This run uses the IHP SG13G2 PDK with a modified .lib file. The gates' delay, capacitance and power values were changed, so the results differ from those of the original IHP SG13G2. The other PDK files (.lef, .gds, wire RC) are unchanged.

[config.mk]
export PLATFORM = ihp-sg13g2
export DESIGN_NAME = fifo_rd_packer
export DESIGN_NICKNAME = d
export VERILOG_FILES = /design/src/rtl/fifo_pkg.sv /design/src/rtl/fifo_rd_packer.sv
export SDC_FILE = /design/constraint.sdc
export NUM_CORES = 1
export LEC_CHECK = 0
export BUFFER_PORTS_ARGS = -buffer_cell sg13g2_buf_1
export CORE_ASPECT_RATIO = 1.5
export CORE_MARGIN = 25
export CORE_UTILIZATION = 53
export DETAILED_ROUTE_END_ITERATION = 10
export GPL_TIMING_DRIVEN = 0
export HOLD_SLACK_MARGIN = 0.06
export LIB_FILES = /design/modified/sg13g2_stdcell_typ_1p20V_25C.lib
export PLACE_DENSITY_LB_ADDON = 0.25
export SLEW_MARGIN = 20
export SYNTH_ARGS = -nofsm -noshare
export SYNTH_HDL_FRONTEND = slang
export SYNTH_SLANG_ARGS = --single-unit
export TNS_END_PERCENT = 10
[constraint.sdc]
create_clock -name clk_i -period 0.8 [get_ports clk_i]
set_input_delay 0.04 -clock clk_i [delete_from_list [all_inputs] [get_ports clk_i]]
set_output_delay 0.04 -clock clk_i [all_outputs]
set_load 0.03 [all_outputs]
[src/rtl/fifo_pkg.sv]
// +----------------------------------------------------------------------------
// | fifo_pkg : shared types and defaults for the FIFO read-side packer
// | Rev 1.0
// +----------------------------------------------------------------------------
`default_nettype none

package fifo_pkg;

  typedef enum logic {
    FILL = 1'b0,
    OUT  = 1'b1
  } state_e;

  localparam int DEF_IN_WIDTH = 8;
  localparam int DEF_RATIO    = 4;

  // Lane counter must represent 0..ratio inclusive.
  function automatic int cnt_width(input int ratio);
    return $clog2(ratio + 1);
  endfunction

  localparam int DEF_CNT_W = cnt_width(DEF_RATIO);

endpackage

`default_nettype wire

[src/rtl/fifo_rd_packer.sv]
// +----------------------------------------------------------------------------
// | fifo_rd_packer : drains a registered-read FIFO and packs RATIO words into
// | one wide valid/ready beat. Partial-word flush: FIFO_RD_PACKER_FLUSH_EN.
// | Rev 1.0
// +----------------------------------------------------------------------------
`default_nettype none

module fifo_rd_packer
  import fifo_pkg::*;
#(
  parameter int IN_WIDTH = DEF_IN_WIDTH,
  parameter int RATIO    = DEF_RATIO
) (
  input  logic                      clk_i,
  input  logic                      rst_i,
  output logic                      fifo_rd_en_o,
  input  logic [IN_WIDTH-1:0]       fifo_dout_i,
  input  logic                      fifo_empty_i,
  input  logic                      flush_i,
  output logic [IN_WIDTH*RATIO-1:0] m_data_o,
  output logic [RATIO-1:0]          m_keep_o,
  output logic                      m_valid_o,
  input  logic                      m_ready_i
);

  localparam int OUT_WIDTH = IN_WIDTH * RATIO;
  localparam int CNT_W     = cnt_width(RATIO);
  localparam logic [CNT_W-1:0] RATIO_C = CNT_W'(RATIO);

  state_e               state_q;
  logic [CNT_W-1:0]     cnt_q;
  logic [CNT_W-1:0]     cnt_d;
  logic                 pend_q;
  logic                 pend_d;
  logic [OUT_WIDTH-1:0] data_q;
  logic                 valid_q;
  logic [CNT_W:0]       inflight;
  logic                 block_rd;

`ifdef FIFO_RD_PACKER_FLUSH_EN
  logic                 flush_req_q;
  logic [RATIO-1:0]     keep_q;
  assign block_rd = flush_req_q;
  assign m_keep_o = keep_q;
`else
  logic                 unused_flush;
  assign unused_flush = flush_i;
  assign block_rd     = 1'b0;
  assign m_keep_o     = '1;
`endif

  assign m_data_o  = data_q;
  assign m_valid_o = valid_q;

  // Strobe is gated by empty in the same cycle and counts the in-flight read.
  always_comb begin
    inflight     = {1'b0, cnt_q} + {{CNT_W{1'b0}}, pend_q};
    fifo_rd_en_o = !rst_i && (state_q == FILL) && !fifo_empty_i && !block_rd &&
                   (inflight < {1'b0, RATIO_C});
    cnt_d        = pend_q ? cnt_q + CNT_W'(1) : cnt_q;
    pend_d       = fifo_rd_en_o;
  end

  always_ff @(posedge clk_i) begin
    if (rst_i) begin
      state_q     <= FILL;
      cnt_q       <= '0;
      pend_q      <= 1'b0;
      data_q      <= '0;
      valid_q     <= 1'b0;
`ifdef FIFO_RD_PACKER_FLUSH_EN
      flush_req_q <= 1'b0;
      keep_q      <= '0;
`endif
    end else begin
      case (state_q)
        FILL: begin
          pend_q <= pend_d;
          cnt_q  <= cnt_d;
          if (pend_q) begin
            data_q[cnt_q*IN_WIDTH +: IN_WIDTH] <= fifo_dout_i;
          end
          if (cnt_d == RATIO_C) begin
            state_q     <= OUT;
            valid_q     <= 1'b1;
`ifdef FIFO_RD_PACKER_FLUSH_EN
            keep_q      <= '1;
            flush_req_q <= flush_i;
`endif
          end
`ifdef FIFO_RD_PACKER_FLUSH_EN
          // Flush completes once the last in-flight word has landed.
          else if (flush_req_q && !pend_d) begin
            flush_req_q <= flush_i;
            if (cnt_d != '0) begin
              state_q <= OUT;
              valid_q <= 1'b1;
              for (int i = 0; i < RATIO; i++) begin
                keep_q[i] <= (i < int'(cnt_d));
              end
            end
          end else begin
            flush_req_q <= flush_req_q | flush_i;
          end
`endif
        end
        OUT: begin
`ifdef FIFO_RD_PACKER_FLUSH_EN
          flush_req_q <= flush_req_q | flush_i;
`endif
          if (m_ready_i) begin
            state_q <= FILL;
            valid_q <= 1'b0;
            cnt_q   <= '0;
            data_q  <= '0;
`ifdef FIFO_RD_PACKER_FLUSH_EN
            keep_q  <= '0;
`endif
          end
        end
        default: state_q <= FILL;
      endcase
    end
  end

endmodule

`default_nettype wire

[ihp-sg13g2_excerpts/config.mk]
# Excerpt of ihp-sg13g2/config.mk
# A value set with ?= is a default, which the design's own settings replace.
export DONT_USE_CELLS += \
sg13g2_lgcp_1 \
sg13g2_sighold \
sg13g2_slgcp_1 \
sg13g2_dfrbp_2
export IO_PLACER_V ?= Metal2
export IO_PLACER_H ?= Metal3
export MIN_ROUTING_LAYER    ?= Metal2
export MAX_ROUTING_LAYER    ?= Metal5
[ihp-sg13g2_excerpts/tech.lef]
# Excerpt of ihp-sg13g2/lef/sg13g2_tech.lef
LAYER Metal2
  TYPE ROUTING ;
  DIRECTION VERTICAL ;
  PITCH 0.48 ;
  WIDTH 0.20 ;
END Metal2
LAYER Metal3
  TYPE ROUTING ;
  DIRECTION HORIZONTAL ;
  PITCH 0.42 ;
  WIDTH 0.20 ;
END Metal3
LAYER Metal4
  TYPE ROUTING ;
  DIRECTION VERTICAL ;
  PITCH 0.48 ;
  WIDTH 0.20 ;
END Metal4
LAYER Metal5
  TYPE ROUTING ;
  DIRECTION HORIZONTAL ;
  PITCH 0.42 ;
  WIDTH 0.20 ;
END Metal5
# Excerpt of ihp-sg13g2/lef/sg13g2_stdcell.lef
SITE CoreSite
  CLASS CORE ;
  SIZE 0.48 BY 3.78 ;
END CoreSite
[ihp-sg13g2_excerpts/setRC.tcl]
# Excerpt of ihp-sg13g2/setRC.tcl
# kohm/um and pF/um, for estimates until the routed wires are extracted.
set_layer_rc -layer Metal2 -resistance 2.53519E-03 -capacitance 1.69121E-04
set_layer_rc -layer Metal3 -resistance 1.54329E-03 -capacitance 1.82832E-04
set_layer_rc -layer Metal4 -resistance 6.31424E-04 -capacitance 1.66454E-04
set_layer_rc -layer Metal5 -resistance 6.84051E-04 -capacitance 8.57431E-05
set_wire_rc -signal -resistance 2.07259E-03 -capacitance 1.73072E-04
set_wire_rc -clock -resistance 2.48603E-03 -capacitance 1.44812E-04
[ihp-sg13g2_excerpts/modified/cells.lib]
/* modified .lib: these are not the original PDK's values */
/* An excerpt, not the whole library; the values are the modified ones that the flow read. Cells:
   for some kinds of gate, the type with the most total area after synthesis (run 1). Some cells of
   the worst setup path after layout (run 1) are included. Delay tables are given for some arcs of
   that path, cut to the rows and columns near its slews and loads. Further tables are examples,
   with their first few index points only. Other cells, attributes and tables are omitted. */
/* /design/modified/sg13g2_stdcell_typ_1p20V_25C.lib (modified) */
library (sg13g2_stdcell_typ_1p20V_25C) {
  delay_model : table_lookup;
  capacitive_load_unit (1,pf);
  leakage_power_unit : "1pW";
  time_unit : "1ns";
  voltage_unit : "1V";
  nom_voltage : 1.2;
  power_lut_template (POWER_7x7ds1) {
    variable_1 : input_transition_time;
    variable_2 : total_output_net_capacitance;
  }
  lu_table_template (TIMING_DELAY_7x7ds1) {
    variable_1 : input_net_transition;
    variable_2 : total_output_net_capacitance;
  }
  power_lut_template (passive_POWER_7x1ds1) {
    variable_1 : input_transition_time;
  }
  cell (sg13g2_a21oi_1) {
    area : 9.072;
    cell_leakage_power : 73.2653;
    pin (Y) {
      direction : "output";
      function : "!((A1*A2)+B1)";
      timing () {
        related_pin : "A1";
        timing_sense : negative_unate;
        timing_type : combinational;
        cell_rise (TIMING_DELAY_7x7ds1) {
          index_1 ("0.0186, 0.0966");
          index_2 ("0.001, 0.0234, 0.039");
          values ( \
            "0.0501939, 0.191212, 0.287548", \
            "0.0777331, 0.225943, 0.322732" \
          );
        }
      }
    }
    pin (A1) {
      direction : "input";
      capacitance : 0.00259197;
      rise_capacitance : 0.00256789;
      fall_capacitance : 0.00261605;
    }
    pin (A2) {
      direction : "input";
      capacitance : 0.00262256;
      rise_capacitance : 0.00266241;
      fall_capacitance : 0.00258272;
    }
    pin (B1) {
      direction : "input";
      capacitance : 0.00247533;
      rise_capacitance : 0.00253597;
      fall_capacitance : 0.0024147;
    }
  }
  cell (sg13g2_and2_1) {
    area : 9.072;
    cell_leakage_power : 116.969;
    pin (X) {
      direction : "output";
      function : "(A*B)";
      timing () {
        related_pin : "A";
        timing_sense : positive_unate;
        timing_type : combinational;
        cell_rise (TIMING_DELAY_7x7ds1) {
          index_1 ("0.0186, 0.0966, 0.174");
          index_2 ("0.001, 0.0234, 0.039");
          values ( \
            "0.0464082, 0.0945574, 0.125149", \
            "0.068941, 0.117772, 0.14831", \
            "0.0837277, 0.133136, 0.163834" \
          );
        }
      }
      internal_power () {
        related_pin : "B";
        rise_power (POWER_7x7ds1) {
          index_1 ("0.0186, 0.0966, 0.174");
          index_2 ("0.001, 0.0234");
          values ( \
            "0.00627756, 0.00660088", \
            "0.00607951, 0.00636894", \
            "0.00604343, 0.00628469" \
          );
        }
      }
    }
    pin (A) {
      direction : "input";
      capacitance : 0.00289852;
      rise_capacitance : 0.00290058;
      fall_capacitance : 0.00289644;
    }
    pin (B) {
      direction : "input";
      capacitance : 0.00289118;
      rise_capacitance : 0.00295203;
      fall_capacitance : 0.00283032;
    }
  }
  cell (sg13g2_buf_8) {
    area : 23.5872;
    cell_leakage_power : 387.906;
    pin (X) {
      direction : "output";
      function : "A";
      timing () {
        related_pin : "A";
        timing_sense : positive_unate;
        timing_type : combinational;
        cell_fall (TIMING_DELAY_7x7ds1) {
          index_1 ("0.0186, 0.0966");
          index_2 ("0.001, 0.1872, 0.312");
          values ( \
            "0.0554759, 0.113154, 0.144586", \
            "0.0881742, 0.146917, 0.178402" \
          );
        }
      }
    }
    pin (A) {
      direction : "input";
      capacitance : 0.00693828;
      rise_capacitance : 0.00705417;
      fall_capacitance : 0.0068224;
    }
  }
  cell (sg13g2_dfrbpq_1) {
    area : 48.9888;
    cell_leakage_power : 428.833;
    pin (Q) {
      direction : "output";
      function : "IQ";
    }
    pin (CLK) {
      direction : "input";
      capacitance : 0.00276968;
      rise_capacitance : 0.00296935;
      fall_capacitance : 0.00253673;
      internal_power () {
        rise_power (passive_POWER_7x1ds1) {
          index_1 ("0.0186, 0.0966");
          values ( \
            "0.00994212, 0.00959445" \
          );
        }
      }
    }
    pin (D) {
      direction : "input";
      capacitance : 0.00141962;
      rise_capacitance : 0.00140953;
      fall_capacitance : 0.00142972;
    }
    pin (RESET_B) {
      direction : "input";
      capacitance : 0.00508666;
      rise_capacitance : 0.00509659;
      fall_capacitance : 0.00507838;
    }
    ff (IQ,IQN) {
      clear : "RESET_B'";
      clocked_on : "CLK";
      next_state : "D";
    }
  }
  cell (sg13g2_dfrbpq_2) {
    area : 50.8032;
    pin (Q) {
      direction : "output";
      function : "IQ";
      timing () {
        related_pin : "CLK";
        timing_sense : non_unate;
        timing_type : rising_edge;
        cell_fall (TIMING_DELAY_7x7ds1) {
          index_1 ("0.0186, 0.0966");
          index_2 ("0.001, 0.0468");
          values ( \
            "0.145113, 0.199377", \
            "0.177805, 0.232006" \
          );
        }
      }
    }
    pin (CLK) {
      direction : "input";
      capacitance : 0.00277906;
      rise_capacitance : 0.00297907;
      fall_capacitance : 0.00254571;
    }
    pin (D) {
      direction : "input";
      capacitance : 0.00142328;
      rise_capacitance : 0.00141333;
      fall_capacitance : 0.00143324;
    }
    pin (RESET_B) {
      direction : "input";
      capacitance : 0.00513072;
      rise_capacitance : 0.00514108;
      fall_capacitance : 0.00512209;
    }
    ff (IQ,IQN) {
      clear : "RESET_B'";
      clocked_on : "CLK";
      next_state : "D";
    }
  }
  cell (sg13g2_inv_1) {
    area : 5.4432;
    cell_leakage_power : 44.7323;
    pin (Y) {
      direction : "output";
      function : "!(A)";
      timing () {
        related_pin : "A";
        timing_sense : negative_unate;
        timing_type : combinational;
        cell_rise (TIMING_DELAY_7x7ds1) {
          index_1 ("0.0186, 0.0966");
          index_2 ("0.001, 0.0234");
          values ( \
            "0.0164518, 0.0679175", \
            "0.0318667, 0.101903" \
          );
        }
      }
    }
    pin (A) {
      direction : "input";
      capacitance : 0.00286745;
      rise_capacitance : 0.0029192;
      fall_capacitance : 0.00281571;
    }
  }
  cell (sg13g2_mux2_1) {
    area : 18.144;
    cell_leakage_power : 187.218;
    pin (X) {
      direction : "output";
      function : "(!S*A0)+(S*A1)";
      timing () {
        related_pin : "A0";
        timing_sense : positive_unate;
        timing_type : combinational;
        cell_rise (TIMING_DELAY_7x7ds1) {
          index_1 ("0.0186, 0.0966");
          index_2 ("0.001, 0.0234, 0.039");
          values ( \
            "0.0653205, 0.123709, 0.160411", \
            "0.0946831, 0.153347, 0.190128" \
          );
        }
      }
      internal_power () {
        related_pin : "S";
        rise_power (POWER_7x7ds1) {
          index_1 ("0.0186, 0.0966, 0.174");
          index_2 ("0.001, 0.0234");
          values ( \
            "0.00980291, 0.010214", \
            "0.00970426, 0.0100945", \
            "0.00967057, 0.00998431" \
          );
        }
      }
    }
    pin (A0) {
      direction : "input";
      capacitance : 0.0030308;
      rise_capacitance : 0.00307708;
      fall_capacitance : 0.00298451;
    }
    pin (A1) {
      direction : "input";
      capacitance : 0.00314422;
      rise_capacitance : 0.00319032;
      fall_capacitance : 0.00309813;
    }
    pin (S) {
      direction : "input";
      capacitance : 0.00550484;
      rise_capacitance : 0.00555528;
      fall_capacitance : 0.00545439;
    }
  }
  cell (sg13g2_nand4_1) {
    area : 10.8864;
    cell_leakage_power : 45.7859;
    pin (Y) {
      direction : "output";
      function : "!(A*B*C*D)";
      timing () {
        related_pin : "A";
        timing_sense : negative_unate;
        timing_type : combinational;
        cell_rise (TIMING_DELAY_7x7ds1) {
          index_1 ("0.0186, 0.0966, 0.174");
          index_2 ("0.001, 0.0234, 0.039");
          values ( \
            "0.0237113, 0.0789546, 0.11657", \
            "0.045697, 0.116578, 0.15533", \
            "0.0566123, 0.146581, 0.189655" \
          );
        }
      }
    }
    pin (A) {
      direction : "input";
      capacitance : 0.00246909;
      rise_capacitance : 0.00249612;
      fall_capacitance : 0.00244204;
    }
    pin (B) {
      direction : "input";
      capacitance : 0.00258889;
      rise_capacitance : 0.002672;
      fall_capacitance : 0.00250577;
    }
    pin (C) {
      direction : "input";
      capacitance : 0.002605;
      rise_capacitance : 0.00269904;
      fall_capacitance : 0.00251096;
    }
    pin (D) {
      direction : "input";
      capacitance : 0.00257943;
      rise_capacitance : 0.00268429;
      fall_capacitance : 0.00247458;
    }
  }
  cell (sg13g2_nor2_2) {
    area : 10.8864;
    cell_leakage_power : 140.982;
    pin (Y) {
      direction : "output";
      function : "!(A+B)";
    }
    pin (A) {
      direction : "input";
      capacitance : 0.00452659;
      rise_capacitance : 0.00449093;
      fall_capacitance : 0.00456225;
    }
    pin (B) {
      direction : "input";
      capacitance : 0.00437137;
      rise_capacitance : 0.00448587;
      fall_capacitance : 0.00425686;
    }
  }
  cell (sg13g2_nor4_2) {
    area : 21.7728;
    pin (Y) {
      direction : "output";
      function : "!(A+B+C+D)";
      timing () {
        related_pin : "B";
        timing_sense : negative_unate;
        timing_type : combinational;
        cell_rise (TIMING_DELAY_7x7ds1) {
          index_1 ("0.0186, 0.0966");
          index_2 ("0.001, 0.0468");
          values ( \
            "0.112786, 0.404082", \
            "0.139678, 0.432382" \
          );
        }
      }
    }
    pin (A) {
      direction : "input";
      capacitance : 0.00449193;
      rise_capacitance : 0.00444003;
      fall_capacitance : 0.00454381;
    }
    pin (B) {
      direction : "input";
      capacitance : 0.00445938;
      rise_capacitance : 0.00444585;
      fall_capacitance : 0.00447291;
    }
    pin (C) {
      direction : "input";
      capacitance : 0.00442421;
      rise_capacitance : 0.00444612;
      fall_capacitance : 0.0044023;
    }
    pin (D) {
      direction : "input";
      capacitance : 0.0043165;
      rise_capacitance : 0.00446057;
      fall_capacitance : 0.00417242;
    }
  }
  cell (sg13g2_o21ai_1) {
    area : 9.072;
    cell_leakage_power : 96.2464;
    pin (Y) {
      direction : "output";
      function : "!((A1+A2)*B1)";
      timing () {
        related_pin : "A1";
        timing_sense : negative_unate;
        timing_type : combinational;
        cell_rise (TIMING_DELAY_7x7ds1) {
          index_1 ("0.0186, 0.0966");
          index_2 ("0.001, 0.0234");
          values ( \
            "0.0588205, 0.196792", \
            "0.0839065, 0.225308" \
          );
        }
      }
    }
    pin (A1) {
      direction : "input";
      capacitance : 0.00337155;
      rise_capacitance : 0.00346418;
      fall_capacitance : 0.00327892;
    }
    pin (A2) {
      direction : "input";
      capacitance : 0.0033406;
      rise_capacitance : 0.00352754;
      fall_capacitance : 0.00315366;
    }
    pin (B1) {
      direction : "input";
      capacitance : 0.00320963;
      rise_capacitance : 0.00329962;
      fall_capacitance : 0.00311964;
    }
  }
  cell (sg13g2_or2_2) {
    area : 10.8864;
    cell_leakage_power : 73.9724;
    pin (X) {
      direction : "output";
      function : "(A+B)";
      timing () {
        related_pin : "A";
        timing_sense : positive_unate;
        timing_type : combinational;
        cell_fall (TIMING_DELAY_7x7ds1) {
          index_1 ("0.0186, 0.0966, 0.174");
          index_2 ("0.001, 0.0468");
          values ( \
            "0.137449, 0.226881", \
            "0.172396, 0.262423", \
            "0.199399, 0.290656" \
          );
        }
      }
    }
    pin (A) {
      direction : "input";
      capacitance : 0.00201399;
      rise_capacitance : 0.00200438;
      fall_capacitance : 0.00202361;
    }
    pin (B) {
      direction : "input";
      capacitance : 0.00187258;
      rise_capacitance : 0.00191554;
      fall_capacitance : 0.0018296;
    }
  }
  cell (sg13g2_tiehi) {
    area : 7.2576;
    cell_leakage_power : 41.2269;
    pin (L_HI) {
      direction : "output";
      function : "1";
    }
  }
  cell (sg13g2_xor2_1) {
    area : 14.5152;
    cell_leakage_power : 96.1048;
    pin (X) {
      direction : "output";
      function : "(A^B)";
      timing () {
        related_pin : "A";
        timing_sense : non_unate;
        timing_type : combinational;
        cell_rise (TIMING_DELAY_7x7ds1) {
          index_1 ("0.0186, 0.0966, 0.174");
          index_2 ("0.001, 0.0234");
          values ( \
            "0.0446319, 0.144907", \
            "0.0663781, 0.170063", \
            "0.079686, 0.191239" \
          );
        }
      }
    }
    pin (A) {
      direction : "input";
      capacitance : 0.00494093;
      rise_capacitance : 0.00499974;
      fall_capacitance : 0.00488212;
    }
    pin (B) {
      direction : "input";
      capacitance : 0.00441662;
      rise_capacitance : 0.00448642;
      fall_capacitance : 0.00434683;
    }
  }
}
The following results are with the modified .lib, not the original.
# After elaboration in Yosys (flattened, before gate mapping)
# Cells that the tools add are included.
word_totals:
  regBits: 38
op_classes:
  n_reduce_logical: 7
  add_sub_neg: 3
  n_mux: 13
  eq_ne: 4
  shift: 2
  n_bitwise: 1
  magnitude_cmp: 1
ops:
  columns: ["cell", "n"]
  rows:
  - ["32-bit two-way mux", 2]
  - ["32-bit case mux with 2 select lines", 1]
  - ["6-bit negator with 34-bit output", 1]
  - ["8-bit by 34-bit variable shift with 32-bit output, first input constant", 1]
  - ["8-bit by 34-bit variable part select with 32-bit output", 1]
  - ["32-bit bitwise mux", 1]
  - ["3-bit two-way mux", 2]
  - ["3-bit case mux with 2 select lines", 1]
  - ["3-bit by 1-bit adder with 4-bit output", 1]
  - ["4-bit by 3-bit < comparator with 1-bit output, second input constant", 1]
  - ["1-bit two-way mux", 4]
  - ["2-bit != test, second input constant", 2]
  - ["1-bit case mux with 2 select lines", 2]
  - ["2-bit AND reduction", 2]
  - ["3-bit by 1-bit adder with 3-bit output, second input constant", 1]
  - ["3-bit == test, second input constant", 1]
  - ["1-bit logical AND", 3]
  - ["1-bit logical NOT", 2]
  - ["2-bit by 1-bit != test with 1-bit output, second input constant", 1]
  - ["1-bit NOT", 1]

# Logic depth before layout (Yosys ltp)
# Gate-level depths: netlist (run 1).
depth:
  word_depth: 5
  ltp_mapped: 5
  ltp_nobuf: 3

# Worst setup path before layout (run 1)
# Ideal clock, no wire load.
synth_path:
  kind: "register to output"
  from: "register state_q"
  to: "output fifo_rd_en_o"
  setup_slack_ns: -0.124
  path_stages_with_launch: 4
  required_ns: 0.760
  path_buffers: 1
  arrival_ns: 0.884
  cell_sequence: "dfrbpq_1 > buf_2 > or2_2 > nor4_1"
synth_between:
  elab_chain_cells: 4
synth_lines:
  columns: ["item", "line_no", "text"]
  rows:
  - ["start: declaration", "fifo_rd_packer.sv:30", "state_e state_q;"]
  - ["start signal: assignment", "fifo_rd_packer.sv:66", "state_q <= FILL;"]
  - ["start signal: assignment", "fifo_rd_packer.sv:84", "state_q <= OUT;"]
  - ["start signal: assignment", "fifo_rd_packer.sv:112", "state_q <= FILL;"]
  - ["1-bit NOT", null, null]
  - ["1-bit logical AND (3 in series)", "fifo_rd_packer.sv:58", "fifo_rd_en_o = !rst_i && (state_q == FILL) && !fifo_empty_i && !block_rd &&"]
  - ["end: declaration", "fifo_rd_packer.sv:16", "output logic fifo_rd_en_o,"]
# No other way between the ends.

# Final worst setup path (run 1)
# Ends and elaborated chain as after synthesis.

# Use of the excerpt's cells after synthesis (run 1)
synth_cell_usage:
  columns: ["cell_type", "n", "total_area_um2"]
  rows:
  - ["dfrbpq_1", 38, 1861.6]
  - ["mux2_1", 33, 598.8]
  - ["and2_1", 40, 362.9]
  - ["buf_8", 4, 94.3]
  - ["a21oi_1", 4, 36.3]
  - ["nand4_1", 3, 32.7]
  - ["nor2_2", 3, 32.7]
  - ["inv_1", 5, 27.2]
  - ["xor2_1", 1, 14.5]
  - ["or2_2", 1, 10.9]
  - ["o21ai_1", 1, 9.1]
  - ["tiehi", 1, 7.3]
  - ["types not in the excerpt (16)", 32, 328.3]
  - ["total", 166, 3416.4]

# Cell delays on the worst setup path of the routed design (run 1)
# Extracted parasitics: loads include the wires, and delays are computed at the effective capacitance, not at the whole load.
layout_path_start:
  kind: "register to output"
  launch_clk_at_ns: 0.1881
layout_path_arcs:
  columns: ["cell_type", "arc", "edges", "wire_delay_in_ns", "input_slew_ns", "fanout", "output_load_pF", "arc_delay_ns"]
  rows:
  - ["dfrbpq_2", "CLK->Q", "rise->fall", 0.0000, 0.0375, 2, 0.0112, 0.1651]
  - ["buf_8", "A->X", "fall->fall", 0.0001, 0.0267, 3, 0.0115, 0.0622]
  - ["or2_2", "A->X", "fall->fall", 0.0001, 0.0178, 2, 0.0108, 0.1562]
  - ["nor4_2", "B->Y", "fall->rise", 0.0002, 0.0495, 1, 0.0032, 0.1377]
  - ["buf_2", "A->X", "rise->rise", 0.0000, 0.0966, 1, 0.0350, 0.1284]
layout_capture:
  arrival_ns: 0.8386
  required_ns: 0.7600
  setup_slack_ns: -0.0786

The following results are with the modified .lib, not the original.
==> flow_summary.ini, run 1 <==
[status]
status = finished with violations
violations = setup timing

[critical_path]
r2r-start = state_q
critPathKind = flip-flop to output pin
critPathLaunchType = flip-flop
cp-end-kind = output pin
r2r_slack_ns = -0.06
ff2ff_path_depth = 6
required_ns = 0.76
cp_max_fo = 3
worstPathArrival_ns = 0.84
rr_endpoint = m_data_o[30]

[worst_hold_path]
hold_start = fifo_empty_i
hold_class = input pin to flip-flop
hold_depth = 4
min_to = pend_q

[routing]
routed_wl_mm = 7.082
viasPerCell = 5.134
routedWlPerCell_um = 25.02
postRouteAntennaNets = 0
vias = 1453
drt-metal2-wl_mm = 4.334
routed.top_layer = Metal5
dr.pass1.iters = 4
routed-wl-metal4_um = 111
drt-initial-drc-count = 61
drc = 0
wl_metal3_mm = 2.630

[layout]
fin_area_mm2 = 0.004529
area_delta_synth_final_pct = 32.55
final_common_cell = buf_1
drive_gt1_frac = 0.1590
layout_common_cells = buf_1 (55), tiehi (42), and2_1 (40), dfrbpq_1 (36), mux2_1 (33)
fin_nets = 296
diodes = 0
utilization = 0.7396

[timing]
setup_violations = 34
setup_slack_ns = -0.07862
tightest_slew_ns = 0.1617
period_share = 1.098
clock_skew_ns = 0.005547
finalMaxSlewViolations = 0
fmax_ghz = 1.138
drv_fanout = 0
fin_setup_tns_ns = -1.222
timing.final.hold_violations = 0
slew_headroom = 0.9355
period_needed_ns = 0.8786
rsz0062_at_grt = true

[synth]
syn_inst = 166
synthesis.area_mm2 = 0.003417
ys_types = 28
yosys_warnings = 1
synth-main-ff-cell = dfrbpq_1
avgSynthCellArea_um2 = 20.58
synth_sequential_area_ratio = 0.5449
ys_seq_elements = 38

[floorplan]
core_area_mm2 = 0.006124
die_w_um = 115.6
initial_utilization = 0.5579
fp-row-count = 25
pin_count = 51
die_h_um = 148.3
dieArea_mm2 = 0.01714
tap_cells = 0

[cts]
cts_buffers = 9
htreeDepth = 3
clock_sinks = 38
ctsLongestPathBuffers = 2
cts_tree = built
clkTransAtPathRegs_ns = 0.04
clock_latency_ns = 0.19
cts_root_buffer = buf_4

[pwr]
switching_share = 0.1768
cellPowerDensity_mw_per_mm2 = 826.3
power.switching_uw = 661.7
p_leak_nw = 93.18
clockPowerShare = 0.233
irDropWorstVdd_mv = 9.214
finalPower_mw = 3.742
combPwrFrac = 0.123
seq_power_share = 0.644
power.internal_mw = 3.080

[global_routing]
track_usage = 0.05803
grt_max_degree = 9
grt_pass1_wl_mm = 10.52
antenna_found_initial = 0
grt_pass1_vias = 1474
grt_overflow_total = 0

[place]
gp_congestion = 0.5169
post-dp-hpwl_mm = 5.170
place_ws_ns = -0.1440
dpl_cell_area_mm2 = 0.004095
port_buffers = 44

[flow_run]
max_cap_viol_count = 0
-- worst max-delay path: stages, from the launching register on --
cell and delay [ns]:
dfrbpq_2 0.17, buf_8 0.06, or2_2 0.16, nor4_2 0.14
buf_2 0.13
-- sequential cells by signal, summed over array words and instances, names as in the netlist --
name,count
cnt_q,3
m_data_o,32
m_valid_o,1
pend_q,1
state_q,1
-- layout make-up --
class,instances,area (µm²)
fill,271,1595
buffer,13,232.2
multi-input combinational,106,1325
sequential,38,1865
inverter,5,27.22
tie,42,304.8
clock buffer,9,130.6
timing repair buffer,68,633.2
clock inverter,2,10.89
-- per-layer routing --
| layer | track usage | vias to the layer above |
|---|---|---|
| Metal5 | 0 | - |
| Metal4 | 0 | 2 |
| Metal3 | 0.07673 | 24 |
| Metal2 | 0.1677 | 649 |
| Metal1 | - | 778 |
-- logic make-up after synthesis --
logic type | synth area share
AO/OA/AOI/OAI | 0.02813
XOR/XNOR | 0.004249
other | 0.002124
flip-flops | 0.5449
AND/OR/NAND/NOR | 0.1721
buffers and inverters | 0.07329
multiplexers | 0.1753
-- Yosys cell counts (all sizes together), types with 2 or more instances --
master	count	area (µm²)
dfrbpq	38	1862
nand3b	2	25.40
a21oi	5	50.80
inv	5	27.22
nand3	2	18.14
nand4	3	32.66
nand2	4	29.03
mux2	33	598.8
buf	16	223.2
and2	40	362.9
nand2b	2	18.14
nor2	4	39.92
a22oi	2	21.70
or2	2	19.96
-- stage by stage --
stage                     instances  hold WS [ns]
final                           283       0.07882
after global routing            283       0.08074
after CTS                       282       0.07075
after detailed placement        258        0.1545
after global placement          251        0.1533
after floorplan                 207        0.1364
-- how the worst max path moves through the flow --
stage                        from      endpoint  cells past startpoint
after floorplan           state_q  fifo_rd_en_o                      3
after global placement    state_q  m_data_o[11]                      4
after detailed placement  state_q   m_data_o[8]                      5
after CTS                 state_q  fifo_rd_en_o                      5
after global routing      state_q  fifo_rd_en_o                      4
final                     state_q  fifo_rd_en_o                      4
-- power by group through the flow --
stage	clock, mW	sequential [mW]	combinational, mW
4_1_cts	0.892	2.40	0.425
3_3_place_gp	0	2.42	0.365
6_report	0.874	2.41	0.459
5_1_grt	0.961	2.41	0.497
2_1_floorplan	0	2.47	0.237
3_5_place_dp	0	2.43	0.382
-- what timing repair did --
| item | 4_1_cts | 5_1_grt |
|---|---|---|
| gates cloned | 0 | 0 |
| endpoints found under the setup margin | 36 | 38 |
| gates resized for setup | 16 | 24 |
| setup buffers | 12 | 5 |
| hold buffers | 1 | 0 |
| pin swaps | 5 | 8 |
| endpoints found under the hold margin | 4 | 0 |
Power figures use the tool's default switching activity.
==> run 2, diff against run 1 <==
==> constraint.sdc (replaced) <==
create_clock -name clk_i -period 0.8 [get_ports clk_i]
set_input_delay 0.16 -clock clk_i [delete_from_list [all_inputs] [get_ports clk_i]]
set_output_delay 0.16 -clock clk_i [all_outputs]
set_load 0.03 [all_outputs]
The following results are with the modified .lib, not the original.
==> run 2 against run 1 <==
The flow still finishes with violations (setup timing). Sequential cell count did not move. Final cell count rose by 3.9%. Critical path type unchanged. Global-route usage fell by 0.23 points. Design area rose by 1.0%. Clock skew rose by 0.0023 ns. Sequential power barely moved. Die area did not move. First-iteration DRC count rose by 3.3%.
==> flow_summary.ini, run 2 (synthesis results as in run 1) <==
[global_routing]
track_usage = 0.05573
grt_pass1_vias = 1546
grt_pass1_wl_mm = 10.25
antenna_found_initial = 0
grt_overflow_total = 0
grt_max_degree = 9

[floorplan]
tap_cells = 0
die_w_um = 115.6
die_h_um = 148.3
pin_count = 51
initial_utilization = 0.5579
dieArea_mm2 = 0.01714
core_area_mm2 = 0.006124
fp-row-count = 25

[layout]
drive_gt1_frac = 0.1531
final_cells = 294
final_common_cell = buf_1
diodes = 0
area_delta_synth_final_pct = 33.94
largest_reg_flops = 32
layout_common_cells = buf_1 (68), tiehi (42), and2_1 (38), dfrbpq_1 (37), mux2_1 (33)
fin_nets = 302

[critical_path]
cp-end-kind = output pin
cp_max_fo = 8
crit_top_cell = buf_2
worstPathArrival_ns = 0.82
required_ns = 0.64
crit_slowest_cell = dfrbpq_1
slowest_delay_ns = 0.15
r2r_slack_ns = -0.09
crit_chain = buf_2, buf_8, and3_1, nor4_2, buf_2
critPathLaunchType = flip-flop
path_buf_inv = 3
critPathKind = flip-flop to output pin
cp_top_family = buffers and inverters

[cts]
cts_tree = built
cts_buffers = 9
clock_latency_ns = 0.18
htreeDepth = 3
ctsHoldBuffers = 0
ctsLongestPathBuffers = 2
clock_sinks = 38
cts_root_buffer = buf_4
clkTransAtPathRegs_ns = 0.04

[pwr]
power.switching_uw = 672.3
irDropWorstVdd_mv = 9.460
combPwrFrac = 0.120
power.internal_mw = 3.155
cellPowerDensity_mw_per_mm2 = 836.4
seq_power_share = 0.628
switching_share = 0.1757
clockPowerShare = 0.252
p_leak_nw = 89.64

[routing]
vias = 1422
dr.pass1.iters = 4
routedWlPerCell_um = 23.47
drt-initial-drc-count = 63
drc = 0
postRouteAntennaNets = 0
routed_wl_mm = 6.901
viasPerCell = 4.837

[timing]
tightest_slew_ns = 0.1507
setup_slack_ns = -0.1825
finalMaxSlewViolations = 0
clock_skew_ns = 0.007872
setup_violations = 33
drv_fanout = 0
timing.final.hold_violations = 0
rsz0062_at_grt = true
period_needed_ns = 0.9825
fmax_ghz = 1.018
period_share = 1.228
slew_headroom = 0.9399

[status]
status = finished with violations
violations = setup timing

[worst_hold_path]
hold_class = input pin to flip-flop

[place]
dp_cells = 258
gp_congestion = 0.5213
post-dp-hpwl_mm = 5.267
port_buffers = 44
place_ws_ns = -0.1916

[flow_run]
max_cap_viol_count = 0
[run 2: changes by cell type in the layout (fill, tap and decap cells not counted)]
cell / before / now
a21oi_1: 1 / 2
a21oi_2: 4 / 3
and2_1: 40 / 38
and2_2: 0 / 2
buf_1: 55 / 68
buf_2: 9 / 7
buf_4: 10 / 14
buf_8: 15 / 12
dfrbpq_1: 36 / 37
dfrbpq_2: 2 / 1
dlygate4sd3_1: 1 / 0
nand2_1: 4 / 3
nand2_2: 0 / 1
[run 2: layout make-up]
cell class              instances  area, µm²
inverters                       5      27.22
tie cells                      42      304.8
clock buffers                  14      166.9
flip-flops and latches         38       1863
plain buffers                  15      237.7
multi-input cells             106       1326
fillers                       273       1548
repair buffers                 72      638.7
clock inverters                 2      10.89
[run 2: per-layer routing]
layer	global-route usage	wire length (µm)
Metal5	0	0
Metal4	0	99
Metal3	0.07407	2624
Metal2	0.1605	4176
[run 2: final timing paths]
kind                                start            to  depth (start not counted)
worst max-delay path             cnt_q[1]  fifo_rd_en_o                          5
worst min-delay path                rst_i      cnt_q[1]                          2
worst max register to register    state_q   m_data_o[3]                          8
worst min register to register  m_valid_o     m_valid_o                          2
[run 2: power groups by stage]
stage | clock network (mW) | registers (mW) | logic [mW]
after floorplan | 0 | 2.47 | 0.239
after CTS | 0.988 | 2.40 | 0.416
after global routing | 1.08 | 2.41 | 0.496
after detailed placement | 0 | 2.43 | 0.382
after global placement | 0 | 2.43 | 0.367
final | 0.966 | 2.40 | 0.457
[run 2: stage by stage]
stage / hold WS, ns / setup TNS (ns) / power (mW) / instance area (µm²) / utilization
final: 0.08113 / -1.839 / 3.827 / 4576 / 0.7473
after global routing: 0.06260 / -3.603 / 3.983 / 4576 / 0.7473
after CTS: 0.07313 / -1.891 / 3.806 / 4458 / 0.7280
after detailed placement: 0.2361 / -5.254 / 2.810 / 4111 / 0.6714
after global placement: 0.2343 / -0.3892 / 2.792 / 4061 / 0.6631
after floorplan: 0.2651 / -0.04126 / 2.707 / 3741 / -
[run 2: what timing repair did]
| item | in CTS | in global routing |
|---|---|---|
| gates resized for setup | 16 | 17 |
| pin swaps | 3 | 7 |
| setup buffers | 13 | 11 |
| setup endpoints to repair | 36 | 37 |
